## config.mk

```make
export PLATFORM = asap7
export DESIGN_NAME = hypot_seq_ctrl
export DESIGN_NICKNAME = d
export VERILOG_FILES = /design/src/rtl/hypot_pkg.sv /design/src/rtl/hypot_isqrt_step.sv /design/src/rtl/hypot_seq_ctrl.sv
export SDC_FILE = /design/constraint.sdc
export NUM_CORES = 1
export LEC_CHECK = 0
export BUFFER_PORTS_ARGS = -buffer_cell BUFx2_ASAP7_75t_R
export CAP_MARGIN = 20
export CORE_AREA = 0.8 0.8 14 14.2
export CORNER = BC
export CTS_CLUSTER_DIAMETER = 50
export DETAILED_ROUTE_END_ITERATION = 7
export DIE_AREA = 0 0 14.8 15
export PLACE_DENSITY_LB_ADDON = 0.08
export RECOVER_POWER = 100
export SYNTH_ARGS = -nofsm -noshare
export SYNTH_HDL_FRONTEND = slang
export SYNTH_SLANG_ARGS = --single-unit
```

## constraint.sdc

```tcl
# times in ps, capacitances in fF
create_clock -name clk -period 1450 [get_ports clk]
set_input_delay 72.5 -clock clk [delete_from_list [all_inputs] [get_ports clk]]
set_output_delay 72.5 -clock clk [all_outputs]
set_load 5 [all_outputs]
```

## src/rtl/hypot_pkg.sv

```systemverilog
// hypot_pkg: state encoding and width helpers shared by the hypot sequencer.
package hypot_pkg;
    localparam int W_DEF = 8;
    typedef enum logic [2:0] {
        IDLE = 3'd0,
        SQX  = 3'd1,
        SQY  = 3'd2,
        ROOT = 3'd3,
        DONE = 3'd4
    } state_t;
    function automatic int sum_w(input int w);
        return 2 * w + 1;
    endfunction
    function automatic int res_w(input int w);
        return w + 1;
    endfunction
    function automatic int rem_w(input int w);
        return w + 3;
    endfunction
    localparam int SUM_W = sum_w(W_DEF);
    localparam int RES_W = res_w(W_DEF);
    localparam int REM_W = rem_w(W_DEF);
endpackage

```

## src/rtl/hypot_isqrt_step.sv

```systemverilog
// hypot_isqrt_step: one digit-by-digit square-root iteration (one result bit per call).
module hypot_isqrt_step
    import hypot_pkg::*;
#(
    parameter int W = W_DEF
) (
    input  logic [rem_w(W)-1:0] rem,
    input  logic [res_w(W)-1:0] root,
    input  logic [1:0]          pair,
    output logic [rem_w(W)-1:0] rem_nx,
    output logic [res_w(W)-1:0] root_nx
);
    localparam int RMW = rem_w(W);
    localparam int RSW = res_w(W);
    logic [RMW-1:0] rem_sh;
    logic [RMW-1:0] trial;
    logic           ge;
    always_comb begin
        rem_sh  = {rem[RMW-3:0], pair};
        trial   = {root, 2'b01};
        ge      = rem_sh >= trial;
        rem_nx  = ge ? rem_sh - trial : rem_sh;
        root_nx = {root[RSW-2:0], ge};
    end
endmodule

```

## src/rtl/hypot_seq_ctrl.sv

```systemverilog
// hypot_seq_ctrl: sequential floor(sqrt(x^2+y^2)) using one shared multiplier and an
// iterative square root, with valid/ready handshakes on both sides.
module hypot_seq_ctrl
    import hypot_pkg::*;
#(
    parameter int W = W_DEF
) (
    input  logic                clk,
    input  logic                rst_n,
    input  logic                in_valid,
    output logic                in_ready,
    input  logic [W-1:0]        x_in,
    input  logic [W-1:0]        y_in,
    output logic                out_valid,
    input  logic                out_ready,
    output logic [res_w(W)-1:0] mag_out,
    output logic                busy
);
    localparam int SW  = sum_w(W);
    localparam int RSW = res_w(W);
    localparam int RMW = rem_w(W);
    localparam int CW  = $clog2(W + 1);
    state_t         state, state_nx;
    logic [W-1:0]   x, y;
    logic [SW-1:0]  sum;
    logic [SW:0]    sum_ext;
    logic [RMW-1:0] rem, rem_nx;
    logic [RSW-1:0] root, root_nx;
    logic [CW-1:0]  count;
    logic [2*W-1:0] mul_op, prod;
    logic [1:0]     pair;
    always_comb begin
        state_nx = state == IDLE ? (in_valid ? SQX : IDLE) :
                   state == SQX  ? SQY :
                   state == SQY  ? ROOT :
                   state == ROOT ? (count == '0 ? DONE : ROOT) :
                   state == DONE ? (out_ready ? IDLE : DONE) : IDLE;
        in_ready  = state == IDLE;
        out_valid = state == DONE;
        busy      = state != IDLE;
        mul_op    = {{W{1'b0}}, state == SQX ? x : y};
        prod      = mul_op * mul_op;
        sum_ext   = {1'b0, sum};
        pair      = sum_ext[{count, 1'b0} +: 2];
    end
    always_ff @(posedge clk) begin
        if (!rst_n) state <= IDLE;
        else        state <= state_nx;
    end
    hypot_isqrt_step #(.W(W)) u_step (
        .rem     (rem),
        .root    (root),
        .pair    (pair),
        .rem_nx  (rem_nx),
        .root_nx (root_nx)
    );
    // Operands are only sampled on an accepted handshake; the sum pair index is count.
    always_ff @(posedge clk) begin
        if (!rst_n) begin
            x       <= '0;
            y       <= '0;
            sum     <= '0;
            rem     <= '0;
            root    <= '0;
            count   <= '0;
            mag_out <= '0;
        end else begin
            if (state == IDLE && in_valid) begin
                x <= x_in;
                y <= y_in;
            end
            if (state == SQX) sum <= SW'(prod);
            if (state == SQY) begin
                sum   <= sum + SW'(prod);
                rem   <= '0;
                root  <= '0;
                count <= CW'(W);
            end
            if (state == ROOT) begin
                rem   <= rem_nx;
                root  <= root_nx;
                count <= count - 1'b1;
                if (count == '0) mag_out <= root_nx;
            end
        end
    end
endmodule

```

==> results of run 1 <==
-- state kept, by name (all words and copies together) (netlist names) --
signal and cells:
state 3, y 8, root 9, x 8
mag_out 9, count 4, rem 9, sum 17
-- Yosys cell counts (4+ instances only) --
library cell and count:
FAx1 20, XOR2x2 6, AOI21x1 20, INVx1 84, NAND2x1 58, AO32x1 13
MAJx2 22, OR2x2 8, AO22x1 6, AO21x2 4, BUFx3 5, DFFHQNx1 67
XNOR2x2 25, OA211x2 41, BUFx6f 5, BUFx2 33, AOI22x1 6, AND3x1 25
OA21x2 33, OAI21x1 8, OA222x2 4, OR4x1 8, AO21x1 40, AND2x2 55
XNOR2x1 5, NOR2x1 28, OR3x1 36, AND4x1 12
-- cells by family (layout without fill, tap and decap cells) --
| group | after synthesis | after routing | synth area share |
|---|---|---|---|
| AND/OR/NAND/NOR | 244 | 244 | 0.266 |
| AO/OA/AOI/OAI | 192 | 192 | 0.262 |
| buffers and inverters | 130 | 134 | 0.0886 |
| flip-flops | 67 | 67 | 0.230 |
| adder cells (fa/ha/maj) | 43 | 43 | 0.0838 |
| XOR/XNOR | 36 | 36 | 0.0689 |
-- how the worst max path moves through the flow --
stage             start      end  slack, ps  cells past startpoint
5_1_grt        state[0]  sum[15]        512                     25
3_5_place_dp   state[0]  sum[15]        603                     23
6_report       state[0]  sum[15]        548                     25
4_1_cts        state[2]  sum[15]        603                     24
2_1_floorplan  state[2]  sum[15]        709                     29
3_3_place_gp   state[0]  sum[15]        621                     23
-- area by class of cell --
cell class / count / area share
Timing Repair Buffer: 31 / 0.0255
Sequential cell: 67 / 0.220
Tap cell: 98 / 0.0322
Multi-Input combinational cell: 515 / 0.652
Inverter: 87 / 0.0432
Clock buffer: 10 / 0.0153
Clock inverter: 6 / 0.0120
-- power by group through the flow --
stage	Clock, mW	Combinational, mW	Sequential (mW)
3_3_place_gp	0	0.208	0.0942
6_report	0.0604	0.211	0.0912
5_1_grt	0.0630	0.219	0.0919
3_5_place_dp	0	0.210	0.0943
2_1_floorplan	0	0.198	0.0908
4_1_cts	0.0609	0.211	0.0915
-- per-stage QoR --
stage | util | area (um^2) | worst slack (ps) | total power [mW] | hold WS [ps]
6_report | 0.509 | 88.7 | 548 | 0.362 | 40.5
5_1_grt | 0.509 | 88.7 | 512 | 0.374 | 38.3
4_1_cts | 0.510 | 88.9 | 603 | 0.363 | 39.4
3_5_place_dp | 0.496 | 86.4 | 603 | 0.304 | 47.1
3_3_place_gp | 0.496 | 86.4 | 621 | 0.302 | 45.3
2_1_floorplan | - | 84.9 | 709 | 0.289 | 43.9
-- worst register-to-register path: cells and delay by family (launching register included) --
family,cells,stage delay (ps)
adder cells (fa/ha/maj),9,353
XOR/XNOR,2,55
flip-flops,1,79
buffers and inverters,6,148
AND/OR/NAND/NOR,6,203
AO/OA/AOI/OAI,2,57
-- metal layers --
layer / global-route usage / wire, um
M5: 0.0222 / 33
M3: 0.211 / 918
M7: 0 / 0
M6: 0 / 0
M4: 0.0168 / 101
M2: 0.229 / 709
==> metrics, run 1 <==
global-route congestion overflow total=0; Die Span X=14.8 um; WS Path Type=flip-flop to flip-flop; slowest cell on the critical path=FAx1; Root Buffer Master=BUFx4; WHS Path Cells=2; worst clock skew=4.47 ps; power density over the cells=4080 mW/mm^2; count of input and output buffers=31; logic gate share of total power=0.581; vertical die dimension=15 um; per-cell routed wire length=2.17 um; first-pass iteration count of the detailed router=3; maximum ir drop on the vdd rail=0.00116 V; capture point of the worst reg-to-reg path=sum[15]; Crit path largest cell delay=82 ps; layout cell share with drive strength beyond 1=0.369; Max Transition Viols Final=0; Starting Density=0.487; post-synthesis cell type count=48; Final Cycle Share=0.622; number of max-cap violations=0; leading register cell type out of synthesis=DFFHQNx1; cell row count=49; number of nets in the layout=751; Yosys top cell area share=0.230; area used by multi-input combinational logic=57.8 um^2; total setup violations reported at the end of the flow=0; TritonCTS buffer count=9; cell taking the most area after synthesis=DFFHQNx1; remaining antenna violation count=0; Total Routed Length=1.76 mm; syn_area_per_cell=0.119 um^2; maximum number of pins on one net before global-route repair=55; commonest cells after routing, fill and taps aside=86 x INVx1, 67 x DFFHQNx1, 58 x NAND2x1, 55 x AND2x2, 41 x OA211x2; maximum fanout count along the critical path=19; number of buffers and inverters on the critical path=6; number of sinks driven by the clock tree=67; antenna diode count=0; RSZ-0062 raised after global routing=false; total of hold buffers inserted after clock tree synthesis=0; CTS tree=built; internal portion of total power=0.209 mW; average vias per placed instance=7.73; summed negative setup slack over all endpoints=0 ps; net count after synthesis=752; reg-to-reg slack, setup=548 ps; post-route DRC violation count=0; Synth-to-Final Area Change=4.52%; number of DRC violations after detailed-routing iteration 0=150; Register Area=19.5 um^2; number of cell instances on the worst register-to-register path=25; clock transition at the registers of the reported paths=23 ps; insertion delay to the later sink of the worst-skew pair=50 ps; element type at the critical path start=flip-flop; Final Hold Viols=0; outcome=finished clean; wire length of the first global-routing pass=2.83 mm; number of gates resized after CTS=0; post-CTS setup repair buffer count=0; most frequent standard cell in the layout excluding fill and tap cells=INVx1; Worst Hold Class=input port to flip-flop; Highest Clock Rate=1110 MHz; I/O pin total=32; nature of the critical path endpoint=flip-flop; clock group share of total power=0.167; total of warnings raised by yosys=1; hold path start=y_in[6]; sequential group share of total power=0.252; Non-Filler Instances=814; core region area=174 um^2; vias in the first global route=5810; worst reg2reg path startpoint=state[0]; Clock Tree Buf Depth=2; Crit path top cell by count=INVx1; number of H-tree levels=3; Mapped Area=84.9 um^2; arrival time at the worst endpoint=943 ps; hold endpoint=y[6]; family with the most delay on the worst path=adder cells; Via Count=6292; global placement routability congestion=0.565; Die Outline Area=222 um^2; final worst path period need=902 ps; max-slew headroom at the worst pin=0.444; Net Sw Frac=0.423; leading post-synthesis cells by cell area=DFFHQNx1 23%, NAND2x1 6.0%, AND2x2 5.7%; Tightest Pin Transition=178 ps; register area share after synthesis=0.230; placed wire-length estimate=1.32 mm; Leakage Power=61.2 nW; count of placed standard cells including taps=798; switching power=0.153 mW; share of flip-flops with an asynchronous set or reset=0; count of filler cells inserted in the layout=947; Data required, critical path=1491 ps; number of synthesized register bits=67; Post-Synthesis Cells=712; Tot GR Track Use=0.0991
Power figures use the tool's default switching activity.
==> run 2: changes to the inputs <==
==> constraint.sdc (replaced) <==
# times in ps, capacitances in fF
create_clock -name clk -period 890 [get_ports clk]
set_input_delay 44.5 -clock clk [delete_from_list [all_inputs] [get_ports clk]]
set_output_delay 44.5 -clock clk [all_outputs]
set_load 5 [all_outputs]
==> metrics, run 2 (synthesis gave the netlist of run 1 again) <==
hold path start=x_in[4]; clock group share of total power=0.143 (-0.024); Most Crowded Layer GR=M2; Die Span X=14.8 um (unchanged); power density over the cells=6510 mW/mm^2 (+59%); CTS tree=built; antenna diode count=0 (unchanged); number of H-tree levels=3 (unchanged); Clock Tree Buf Depth=2 (unchanged); Worst Hold Class=input port to flip-flop; grt M4 use=0.0160 (-0.000728); Tightest Pin Transition=173 ps (-5.08 ps); worst reg2reg path startpoint=state[1]; count of input and output buffers=31 (unchanged); per-cell routed wire length=2.15 um (-0.64%); worst clock skew=3.69 ps (-0.779 ps); cell row count=49 (unchanged); commonest cells after routing, fill and taps aside=84 x INVx1, 67 x DFFHQNx1, 58 x NAND2x1, 55 x AND2x2, 41 x OA211x2; number of flip-flops under the largest register name=17 (unchanged); arrival time at the worst endpoint=886 ps (-57 ps); element type at the critical path start=flip-flop; average vias per placed instance=7.63 (-1.3%); WS Path Type=flip-flop to flip-flop; maximum fanout count along the critical path=30 (+11); Max Transition Viols Final=0 (unchanged); setup slack after placement=47.0 ps (-556 ps); nature of the critical path endpoint=flip-flop; max-slew headroom at the worst pin=0.460 (+0.0159); reg-to-reg slack, setup=44 ps (-504 ps); global-route congestion overflow total=0 (unchanged); maximum number of pins on one net before global-route repair=55 (unchanged); logic gate share of total power=0.600 (+0.019); Starting Density=0.487 (unchanged); count of filler cells inserted in the layout=921 (-2.7%); Min Hold Slack=13.3 ps (-27.2 ps); core region area=174 um^2 (unchanged); most frequent standard cell in the layout excluding fill and tap cells=INVx1; Die Outline Area=222 um^2 (unchanged); post-route DRC violation count=0 (unchanged); final setup slack of the worst path=43.9 ps (-504 ps); Final Cycle Share=0.951 (+0.328); insertion delay to the later sink of the worst-skew pair=49 ps (about the same); maximum ir drop on the vdd rail=0.00134 V (+16%); internal portion of total power=0.327 mW (+56%); sequential group share of total power=0.258 (+0.006); RSZ-0062 raised after global routing=false; TritonCTS buffer count=9 (unchanged); number of nets in the layout=753 (+0.27%); switching power=0.247 mW (+61%); capture point of the worst reg-to-reg path=sum[15]; vias in the first global route=5550 (-4.5%); Tot GR Track Use=0.0983 (-0.000844); Data required, critical path=930 ps (-560 ps); Non-Filler Instances=816 (+0.25%); post-CTS setup repair buffer count=0 (unchanged); global placement routability congestion=0.569 (+0.64%); Highest Clock Rate=1180 MHz (+6.7%); placed wire-length estimate=1.31 mm (-0.99%); clock transition at the registers of the reported paths=20 ps (-2 ps); number of DRC violations after detailed-routing iteration 0=153 (+2.0%); top register by number of flip-flops=sum; DP Area=86.6 um^2 (+0.20%); count of placed standard cells including taps=800 (+0.25%); wire length of the first global-routing pass=2.78 mm (-1.5%); cell area after layout=88.2 um^2 (-0.58%); WHS Path Cells=2 (unchanged); number of gates resized after CTS=0 (unchanged); total of hold buffers inserted after clock tree synthesis=0 (unchanged); remaining antenna violation count=0 (unchanged); Synth-to-Final Area Change=3.92%; Leakage Power=61.2 nW (about the same); layout cell share with drive strength beyond 1=0.375 (+0.00594); number of max-cap violations=0 (unchanged); summed negative setup slack over all endpoints=0 ps (unchanged); Net Sw Frac=0.430 (+0.00730); Root Buffer Master=BUFx4; Total Routed Length=1.76 mm (-0.40%); first-pass iteration count of the detailed router=4 (+1); number of cell instances on the worst register-to-register path=24 (-4.0%); hold endpoint=x[4]; Global Route M2 Usage=0.236 (+0.00794); M3 track demand over resource=0.197 (-0.0134); final worst path period need=846 ps (-56.3 ps); I/O pin total=32 (unchanged); Final Hold Viols=0 (unchanged); vertical die dimension=15 um (unchanged); total setup violations reported at the end of the flow=0 (unchanged); Via Count=6227 (-1.0%); number of sinks driven by the clock tree=67 (unchanged); outcome=finished clean
==> run 2: worst max-delay path by stage <==
stage               startpoint      end  slack, ps  cells past startpoint
floorplan             state[2]  sum[15]        149                     29
global placement      state[1]  sum[15]         64                     24
detailed placement    state[1]  sum[15]         47                     24
CTS                   state[1]  sum[15]         49                     24
global route          state[1]  sum[15]         14                     24
finish                state[1]  sum[15]         44                     24
==> run 2: power groups by stage <==
| stage | registers, mW | clock network (mW) | logic [mW] |
|---|---|---|---|
| 6_report | 0.148 | 0.0819 | 0.344 |
| 5_1_grt | 0.149 | 0.0860 | 0.358 |
| 4_1_cts | 0.148 | 0.0825 | 0.343 |
| 3_5_place_dp | 0.153 | 0 | 0.343 |
| 3_3_place_gp | 0.152 | 0 | 0.339 |
| 2_1_floorplan | 0.148 | 0 | 0.322 |
==> run 2: routing by layer <==
metal / vias to the layer above / wire length (um)
M1: 2422 / -
M2: 3483 / 720
M3: 278 / 893
M4: 44 / 93
M5: 0 / 49
M6: 0 / 0
M7: - / 0
==> run 2: worst max-delay path, stage by stage, from the launching register on <==
cell and delay [ps]:
DFFHQNx1 81, INVx5 16, OR3x2 63, AOI21x1 63, AND2x2 30, XOR2x2 27
XNOR2x2 28, FAx1 17, INVx1 14, FAx1 82, INVx1 15, FAx1 54
MAJx2 30, INVx1 8, MAJx2 21, MAJx2 25, INVx1 11, FAx1 68
INVx1 27, AND2x2 20, OA31x2 26, MAJx3 29, MAJx2 26, OR4x1 15
AND5x2 29
==> run 2: final cells by class <==
class | count | area, um^2 | share of cell area
tap | 98 | 2.86 | 0.0324
inverter | 87 | 3.95 | 0.0448
multi-input combinational | 515 | 57.8 | 0.656
clock buffer | 10 | 0.991 | 0.0112
timing repair buffer | 33 | 2.43 | 0.0276
clock inverter | 6 | 0.612 | 0.00694
sequential | 67 | 19.5 | 0.221
==> run 2: per-stage QoR <==
step	util	power, mW
floorplan	-	0.470
global placement	0.497	0.491
detailed placement	0.497	0.495
finish	0.506	0.574
global route	0.506	0.593
CTS	0.506	0.574
==> run 3: changes to the inputs <==
--- a/config.mk
+++ b/config.mk
@@ -12,6 +12,7 @@
 export CTS_CLUSTER_DIAMETER = 50
 export DETAILED_ROUTE_END_ITERATION = 7
 export DIE_AREA = 0 0 14.8 15
+export HOLD_SLACK_MARGIN = 15.0
 export PLACE_DENSITY_LB_ADDON = 0.08
 export RECOVER_POWER = 100
 export SYNTH_ARGS = -nofsm -noshare
==> constraint.sdc (replaced) <==
# times in ps, capacitances in fF
create_clock -name clk -period 985 [get_ports clk]
set_input_delay 49.25 -clock clk [delete_from_list [all_inputs] [get_ports clk]]
set_output_delay 49.25 -clock clk [all_outputs]
set_load 5 [all_outputs]
==> metrics, run 3 (synthesis gave the netlist of run 1 again) <==
outcome=finished clean; first-pass iteration count of the detailed router=4 (unchanged); insertion delay to the later sink of the worst-skew pair=49 ps (about the same); count of filler cells inserted in the layout=972 (+5.5%); total setup violations reported at the end of the flow=0 (unchanged); power density over the cells=6010 mW/mm^2 (-7.6%); post-route DRC violation count=0 (unchanged); Max Transition Viols Final=0 (unchanged); internal portion of total power=0.308 mW (-5.9%); number of max-cap violations=0 (unchanged); global-route congestion overflow total=0 (unchanged); nature of the critical path endpoint=flip-flop; Final Cycle Share=0.900 (-0.0506); final worst path period need=887 ps (+40.5 ps); clock transition at the registers of the reported paths=21 ps (about the same); WHS Path Cells=2 (unchanged); RSZ-0062 raised after global routing=false; Worst Hold Class=input port to flip-flop; Worst Setup SP=state[0]; worst clock skew=3.99 ps (+0.297 ps); Final Hold Viols=0 (unchanged); switching power=0.225 mW (-8.8%); number of nets in the layout=752 (-0.13%); maximum number of pins on one net before global-route repair=55 (unchanged); M4 routed wirelength=94 um (+1.1%); number of DRC violations after detailed-routing iteration 0=192 (+25%); remaining antenna violation count=0 (unchanged); element type at the critical path start=flip-flop; number of buffers and inverters on the critical path=6 (unchanged); family with the most delay on the worst path=adder cells; M3 wire length=917 um (+2.7%); average vias per placed instance=7.70 (+0.86%); wire length of the first global-routing pass=2.84 mm (+2.0%); clock group share of total power=0.167 (+0.024); global placement routability congestion=0.565 (-0.63%); Register Area=19.5 um^2 (unchanged); vias in the first global route=5865 (+5.7%); vertical die dimension=15 um (unchanged); sequential group share of total power=0.252 (-0.006); layout cell share with drive strength beyond 1=0.371 (-0.00366); Clock Tree Buf Depth=2 (unchanged); arrival time at the worst endpoint=927 ps (+40 ps); number of sinks driven by the clock tree=67 (unchanged); Tightest Pin Transition=175 ps (+2.29 ps); Highest Clock Rate=1130 MHz (-4.6%); Total Routed Length=1.77 mm (+0.57%); slowest cell on the critical path=FAx1; Tot GR Track Use=0.0997 (+0.00145); top register by number of flip-flops=sum; Root Buffer Master=BUFx4; TritonCTS buffer count=9 (unchanged); commonest cells after routing, fill and taps aside=86 x INVx1, 67 x DFFHQNx1, 58 x NAND2x1, 55 x AND2x2, 41 x OA211x2; Leakage Power=61.3 nW (+0.22%); count of input and output buffers=31 (unchanged); number of H-tree levels=3 (unchanged); Die Outline Area=222 um^2 (unchanged); maximum fanout count along the critical path=19 (-37%); Via Count=6273 (+0.74%); maximum ir drop on the vdd rail=0.00135 V (+0.32%); number of gates resized after CTS=0 (unchanged); cell row count=49 (unchanged); placed wire-length estimate=1.33 mm (+1.2%); Crit path largest cell delay=82 ps (about the same); CTS tree=built; number of cell instances on the worst register-to-register path=25 (+4.2%); Synth-to-Final Area Change=4.40%; max-slew headroom at the worst pin=0.453 (-0.00716); WS Path Type=flip-flop to flip-flop; hold path start=y_in[6]; core region area=174 um^2 (unchanged); worst reg2reg path startpoint=state[0]; antenna diode count=0 (unchanged); number of flip-flops under the largest register name=17 (unchanged); cell count along the critical path=25 (+4.2%); per-cell routed wire length=2.17 um (+0.69%); summed negative setup slack over all endpoints=0 ps (unchanged); I/O pin total=32 (unchanged); area used by multi-input combinational logic=57.8 um^2 (unchanged); most frequent standard cell in the layout excluding fill and tap cells=INVx1; Net Sw Frac=0.423 (-0.00756); M2 routed wirelength after detailed routing=711 um (-1.3%); Tot Pwr=0.533 mW (-7.1%); Starting Density=0.487 (unchanged); Die Span X=14.8 um (unchanged); Crit path top cell by count=INVx1; Data required, critical path=1025 ps (+95 ps); logic gate share of total power=0.581 (-0.019)
==> run 3: power groups by stage <==
stage | logic, mW | clock network (mW) | registers (mW)
3_5_place_dp | 0.309 | 0 | 0.139
4_1_cts | 0.310 | 0.0901 | 0.135
6_report | 0.310 | 0.0891 | 0.134
3_3_place_gp | 0.306 | 0 | 0.139
5_1_grt | 0.323 | 0.0928 | 0.135
2_1_floorplan | 0.291 | 0 | 0.134
==> run 3: area by class of cell <==
| cell class | count | share of cell area |
|---|---|---|
| Clock buffer | 10 | 0.0153 |
| Clock inverter | 6 | 0.00987 |
| Inverter | 87 | 0.0433 |
| Multi-Input combinational cell | 515 | 0.653 |
| Sequential cell | 67 | 0.220 |
| Tap cell | 98 | 0.0322 |
| Timing Repair Buffer | 32 | 0.0263 |
==> run 3: path summary, 6_finish.rpt <==
path              endpoint  slack [ps]
setup reg to reg   sum[15]          98
hold reg to reg     rem[8]          47
setup / recovery   sum[15]          98
hold / removal        y[6]          18
==> run 3: stage by stage <==
stage / setup WS [ps] / util / cells / area, um^2 / hold slack [ps]
global placement: 156 / 0.496 / 798 / 86.4 / 45.3
floorplan: 244 / - / 712 / 84.9 / 43.9
global route: 63.4 / 0.508 / 815 / 88.6 / 15.0
detailed placement: 138 / 0.496 / 798 / 86.4 / 46.5
CTS: 138 / 0.509 / 814 / 88.7 / 16.4
finish: 98.5 / 0.508 / 815 / 88.6 / 17.7
==> run 3: worst reg2reg max path: cells and delay by family (launching register included) <==
| kind | cells | stage delay [ps] |
|---|---|---|
| AO/OA/AOI/OAI | 2 | 56 |
| XOR/XNOR | 2 | 55 |
| adder cells (fa/ha/maj) | 9 | 354 |
| buffers and inverters | 6 | 147 |
| flip-flops | 1 | 79 |
| AND/OR/NAND/NOR | 6 | 187 |
==> run 3: metal layers <==
layer,track usage,vias to the layer above,part of all wire
M1,-,2420,-
M2,0.227,3541,0.40
M3,0.211,267,0.52
M4,0.0182,45,0.053
M5,0.0248,0,0.024
M6,0,0,0
M7,0,-,0
==> run 3: repair_timing <==
item	4_1_cts	5_1_grt
endpoints found under the hold margin	0	1
setup buffers	0	0
hold buffers	0	1
